`config.mk`:
```
export PLATFORM = ihp-sg13g2
export DESIGN_NAME = regbank85
export DESIGN_NICKNAME = d
export VERILOG_FILES = /design/src/rtl/regbank85.sv
export SDC_FILE = /design/constraint.sdc
export NUM_CORES = 1
export LEC_CHECK = 0
export BUFFER_PORTS_ARGS = -buffer_cell sg13g2_buf_4
export CAP_MARGIN = 20
export CORE_ASPECT_RATIO = 0.5
export CORE_UTILIZATION = 60
export CTS_BUF_LIST = sg13g2_buf_4 sg13g2_buf_8
export CTS_CLUSTER_SIZE = 6
export DETAILED_ROUTE_END_ITERATION = 10
export PLACE_DENSITY = 0.8
export SYNTH_ARGS = -nofsm -noshare
export SYNTH_HDL_FRONTEND = slang
export SYNTH_SLANG_ARGS = --single-unit
```
`constraint.sdc`:
```
create_clock -name clk_i -period 2.9 [get_ports clk_i]
set_input_delay 0.435 -clock clk_i [delete_from_list [all_inputs] [get_ports clk_i]]
set_output_delay 0.435 -clock clk_i [all_outputs]
set_load 0.02 [all_outputs]
```
`src/rtl/regbank85.sv`:
```
// regbank85: 8085 register file (A, B, C, D, E, H, L, SP) with a byte write
// port, a registered byte read port and a pair port for BC/DE/HL/SP
// increment, decrement and load. DATASIZE is expected to be a multiple of 4.
module regbank85 #(
    parameter int DATASIZE = 8
) (
    input  logic                  clk_i,
    input  logic                  rst_ni,
    input  logic                  wr_enb_i,
    input  logic [2:0]            wr_sel_i,
    input  logic [DATASIZE-1:0]   wr_data_i,
    input  logic                  rd_enb_i,
    input  logic [2:0]            rd_sel_i,
    output logic [DATASIZE-1:0]   rd_data_o,
    output logic                  rd_valid_o,
    input  logic [1:0]            pair_sel_i,
    input  logic [1:0]            pair_op_i,
    input  logic [2*DATASIZE-1:0] pair_data_i,
    output logic [2*DATASIZE-1:0] pair_out_o,
    output logic                  pair_zero_o
);

    localparam int PW = 2 * DATASIZE;

    logic [DATASIZE-1:0] a_q, b_q, c_q, d_q, e_q, h_q, l_q;
    logic [DATASIZE-1:0] a_d, b_d, c_d, d_d, e_d, h_d, l_d;
    logic [PW-1:0]       sp_q, sp_d;
    logic [DATASIZE-1:0] rd_data_q, rd_data_d;
    logic                rd_valid_q, rd_valid_d;
    logic [PW-1:0]       pair_out_q, pair_out_d;
    logic                pair_zero_q, pair_zero_d;

    logic [PW-1:0]       pair_cur;
    logic [PW-1:0]       pair_res;
    logic                pair_busy;
    logic                wr_hit;

    // Next-state for storage, read port and pair port; a pair op on the
    // pair that owns the written byte suppresses that byte write.
    always_comb begin
        a_d = a_q;
        b_d = b_q;
        c_d = c_q;
        d_d = d_q;
        e_d = e_q;
        h_d = h_q;
        l_d = l_q;
        sp_d = sp_q;

        case (pair_sel_i)
            2'b00:   pair_cur = {b_q, c_q};
            2'b01:   pair_cur = {d_q, e_q};
            2'b10:   pair_cur = {h_q, l_q};
            default: pair_cur = sp_q;
        endcase

        case (pair_op_i)
            2'b01:   pair_res = pair_cur + PW'(1);
            2'b10:   pair_res = pair_cur - PW'(1);
            2'b11:   pair_res = pair_data_i;
            default: pair_res = pair_cur;
        endcase

        pair_busy = (pair_op_i != 2'b00);
        // Byte selects 00x/01x/10x map onto pairs BC/DE/HL; SP has no bytes.
        wr_hit = pair_busy && (pair_sel_i != 2'b11) && (wr_sel_i[2:1] == pair_sel_i);

        if (wr_enb_i && !wr_hit) begin
            case (wr_sel_i)
                3'b000:  b_d = wr_data_i;
                3'b001:  c_d = wr_data_i;
                3'b010:  d_d = wr_data_i;
                3'b011:  e_d = wr_data_i;
                3'b100:  h_d = wr_data_i;
                3'b101:  l_d = wr_data_i;
                3'b111:  a_d = wr_data_i;
                default: ;
            endcase
        end

        if (pair_busy) begin
            case (pair_sel_i)
                2'b00:   {b_d, c_d} = pair_res;
                2'b01:   {d_d, e_d} = pair_res;
                2'b10:   {h_d, l_d} = pair_res;
                default: sp_d = pair_res;
            endcase
        end

        case (pair_sel_i)
            2'b00:   pair_out_d = {b_d, c_d};
            2'b01:   pair_out_d = {d_d, e_d};
            2'b10:   pair_out_d = {h_d, l_d};
            default: pair_out_d = sp_d;
        endcase

        if ((pair_op_i == 2'b01) || (pair_op_i == 2'b10)) begin
            pair_zero_d = (pair_res == '0);
        end else begin
            pair_zero_d = pair_zero_q;
        end

        rd_valid_d = rd_enb_i;
        rd_data_d  = rd_data_q;
        if (rd_enb_i) begin
            case (rd_sel_i)
                3'b000:  rd_data_d = b_q;
                3'b001:  rd_data_d = c_q;
                3'b010:  rd_data_d = d_q;
                3'b011:  rd_data_d = e_q;
                3'b100:  rd_data_d = h_q;
                3'b101:  rd_data_d = l_q;
                3'b111:  rd_data_d = a_q;
                default: rd_data_d = '0;
            endcase
        end
    end

    // State and registered outputs; everything clears on reset.
    always_ff @(posedge clk_i or negedge rst_ni) begin
        if (!rst_ni) begin
            a_q         <= '0;
            b_q         <= '0;
            c_q         <= '0;
            d_q         <= '0;
            e_q         <= '0;
            h_q         <= '0;
            l_q         <= '0;
            sp_q        <= '0;
            rd_data_q   <= '0;
            rd_valid_q  <= 1'b0;
            pair_out_q  <= '0;
            pair_zero_q <= 1'b0;
        end else begin
            a_q         <= a_d;
            b_q         <= b_d;
            c_q         <= c_d;
            d_q         <= d_d;
            e_q         <= e_d;
            h_q         <= h_d;
            l_q         <= l_d;
            sp_q        <= sp_d;
            rd_data_q   <= rd_data_d;
            rd_valid_q  <= rd_valid_d;
            pair_out_q  <= pair_out_d;
            pair_zero_q <= pair_zero_d;
        end
    end

    assign rd_data_o   = rd_data_q;
    assign rd_valid_o  = rd_valid_q;
    assign pair_out_o  = pair_out_q;
    assign pair_zero_o = pair_zero_q;

endmodule

```
==> impl_metrics.json <==
{
  "status": "finished with violations",
  "violations": "max-fanout violations",
  "grt_util_all_layers": 0.123,
  "postCtsHoldBufs": 0,
  "taps": 0,
  "arrival_ps": 2580,
  "worstSetupPathType": "input port to flop",
  "synth_ff_type": "dfrbpq_1",
  "drtIter0Drc": 870,
  "vias": 6514,
  "holdCritPathClass": "flop to flop",
  "synth.distinct_cells": 37,
  "grt_pass1_wl_um": 47100,
  "yosysWarningCount": 1,
  "drcViolationCount": 0,
  "path_clk_slew_ps": 40,
  "drive_gt1_frac": 0.106,
  "rows": 27,
  "initial_utilization": 0.610,
  "post_cts_resized": 0,
  "cts_root_buffer": "buf_8",
  "portBuffers": 63,
  "finalPower_uw": 4900,
  "slew_headroom": 0.748,
  "fp.dieH_um": 139,
  "setup_violations": 0,
  "crit_buf_inv": 3,
  "die_x_um": 242,
  "power.density_mw_per_mm2": 347,
  "synth_top_area_share": 0.373,
  "n_fill_cell": 994,
  "io_pins": 64,
  "syn-num-nets": 822,
  "maxCapViolCount": 0,
  "core_area_mm2": 0.0211,
  "cts_setup_buffers": 0,
  "fin_crit_sh": 0.854,
  "nets": 909,
  "firstDrtPassIters": 5,
  "wl_per_cell_um": 35.6,
  "worstMarginPinSlew_ps": 633,
  "synthTopCellsByCount": "dfrbpq_1 (98), mux2_1 (91), nand2_1 (68), buf_1 (63), a21oi_1 (59)",
  "clk_latency_ps": 230,
  "clock-skew-final_ps": 5.21,
  "max_stage_delay_ps": 350,
  "synthCells": 784,
  "drv_fanout": 1,
  "via_per_inst": 7.38,
  "critPathMaxFanout": 8,
  "synth.cell_area_mm2": 0.0129,
  "yosysSeqAreaShare": 0.373,
  "grt_pass1_vias": 6348,
  "worst_setup_path_start_kind": "input port",
  "synthTopCellsByArea": "dfrbpq_1 (37%), mux2_1 (13%), mux4_1 (8.0%)",
  "drv_slew": 0,
  "cpLargestDelayFamily": "simple AND/OR/NAND/NOR gates",
  "ir_drop_uv": 5410,
  "crit_chain": "buf_4 > buf_1 > mux4_1 > buf_1 > nand4_1 > nor2_2 > xnor2_1 > o21ai_1 > a22oi_1 > a21oi_1 > mux4_1",
  "synth_seq_cells": 98,
  "period_needed_ps": 2480,
  "hpwl_um": 24900,
  "clockBufferDepth": 2,
  "hold_viol_final": 0,
  "syn_to_final_growth_pct": 9.63,
  "rsz0062_at_grt": "false",
  "grt_overflow": 0,
  "wl_um": 31400,
  "diodes": 0,
  "cts_htree_levels": 4,
  "cts_inserted_buffers": 17,
  "syn_avg_cell_area_um2": 16.4,
  "wl_metal3_um": 16000,
  "cts.sinks": 98,
  "antenna_found_initial": 0,
  "clock.fmax_mhz": 404,
  "cts_tree": "built",
  "postRouteAntennaNets": 0,
  "gp_congestion": 0.543,
  "grt_start_max_net_pins": 17,
  "synth_area_leader_cell": "dfrbpq_1",
  "synth.most_common_cell": "dfrbpq_1",
  "tns_ps": 0,
  "cp-end-kind": "flop",
  "crit_slowest_cell": "nand4_1",
  "die_area_mm2": 0.0336,
  "drt-metal2-wl_um": 13500,
  "route.metal4.wl_um": 1640,
  "p_leak_uw": 0.531,
  "crit_required_ps": 3010
}
## report_power, final
group	total [µW]	switching [µW]	internal [µW]
registers	2540	214	2320
clock network	804	361	442
logic	1560	867	694
total	4900	1440	3460
## cells by family (layout without fill, tap and decap cells)
family	after synthesis	in the layout	synth area share
AO/OA/AOI/OAI	178	178	0.142
AND/OR/NAND/NOR	262	262	0.181
buffers and inverters	108	207	0.0739
multiplexers	119	119	0.210
XOR/XNOR	19	19	0.0214
flip-flops	98	98	0.373
## cell type report
class / count / area [µm²] / share of cell area
clock buffer: 17 / 401 / 0.0284
timing repair buffer: 159 / 1620 / 0.115
sequential: 98 / 4800 / 0.340
multi-input combinational: 578 / 7130 / 0.505
inverter: 17 / 92.5 / 0.00655
clock inverter: 14 / 76.2 / 0.00539
## routing by layer
layer / part of all wire / GRT usage / vias up
Metal1: - / - / 3101
Metal2: 0.43 / 0.264 / 3030
Metal3: 0.51 / 0.227 / 360
Metal4: 0.052 / 0.000131 / 23
Metal5: 0.0086 / 0.00187 / -
## through the flow
stage	cell area, µm²	instances	hold slack [ps]	utilization	setup WS, ps
3_5_place_dp	13600	852	277	0.646	281
3_3_place_gp	13600	852	274	0.646	361
2_1_floorplan	12900	784	262	-	811
4_1_cts	14100	883	287	0.669	530
6_report	14100	883	291	0.669	425
5_1_grt	14100	883	276	0.669	297
## flip-flops by register name (all words and copies together) (netlist names)
| signal | cells |
|---|---|
| sp_q | 16 |
| c_q | 8 |
| pair_out_o | 16 |
| e_q | 8 |
| d_q | 8 |
| rd_valid_o | 1 |
| h_q | 8 |
| b_q | 8 |
| pair_zero_o | 1 |
| rd_data_o | 8 |
| l_q | 8 |
| a_q | 8 |
## cells in the final DEF, fill, tap and decap left out, types with 5 or more instances in the layout
| cell | n |
|---|---|
| dfrbpq_1 | 98 |
| buf_1 | 92 |
| mux2_1 | 91 |
| nand2_1 | 68 |
| buf_4 | 64 |
| a21oi_1 | 59 |
| o21ai_1 | 58 |
| nor2_1 | 55 |
| inv_1 | 31 |
| a22oi_1 | 28 |
| mux4_1 | 27 |
| nand3_1 | 23 |
| a221oi_1 | 21 |
| nand2b_1 | 18 |
| nor3_1 | 18 |
| buf_8 | 17 |
| nor2b_1 | 14 |
| or2_1 | 14 |
| and2_1 | 13 |
| xnor2_1 | 13 |
| a21o_1 | 10 |
| and4_1 | 8 |
| nand3b_1 | 6 |
| nand4_1 | 6 |
| xor2_1 | 6 |
| or4_1 | 5 |
## worst register-to-register path, delay by kind of cell, from the launching register on
family / cells / stage delay [ps]
simple gates: 2 / 550
compound gates: 3 / 530
mux: 2 / 500
flops: 1 / 230
buf+inv: 1 / 180
xor+xnor: 1 / 140
## path summary, 6_finish.rpt
path	startpoint	cells past startpoint	end	slack, ps
hold / removal	sp_q[5]	2	sp_q[5]	290
setup / recovery	pair_sel_i[0]	11	pair_out_o[7]	420
min in group asynchronous	rst_ni	1	a_q[5]	410
hold reg to reg	sp_q[5]	2	sp_q[5]	290
setup reg to reg	l_q[4]	9	pair_out_o[7]	640
max in group asynchronous	rst_ni	4	sp_q[8]	1640
Power figures use the tool's default switching activity.
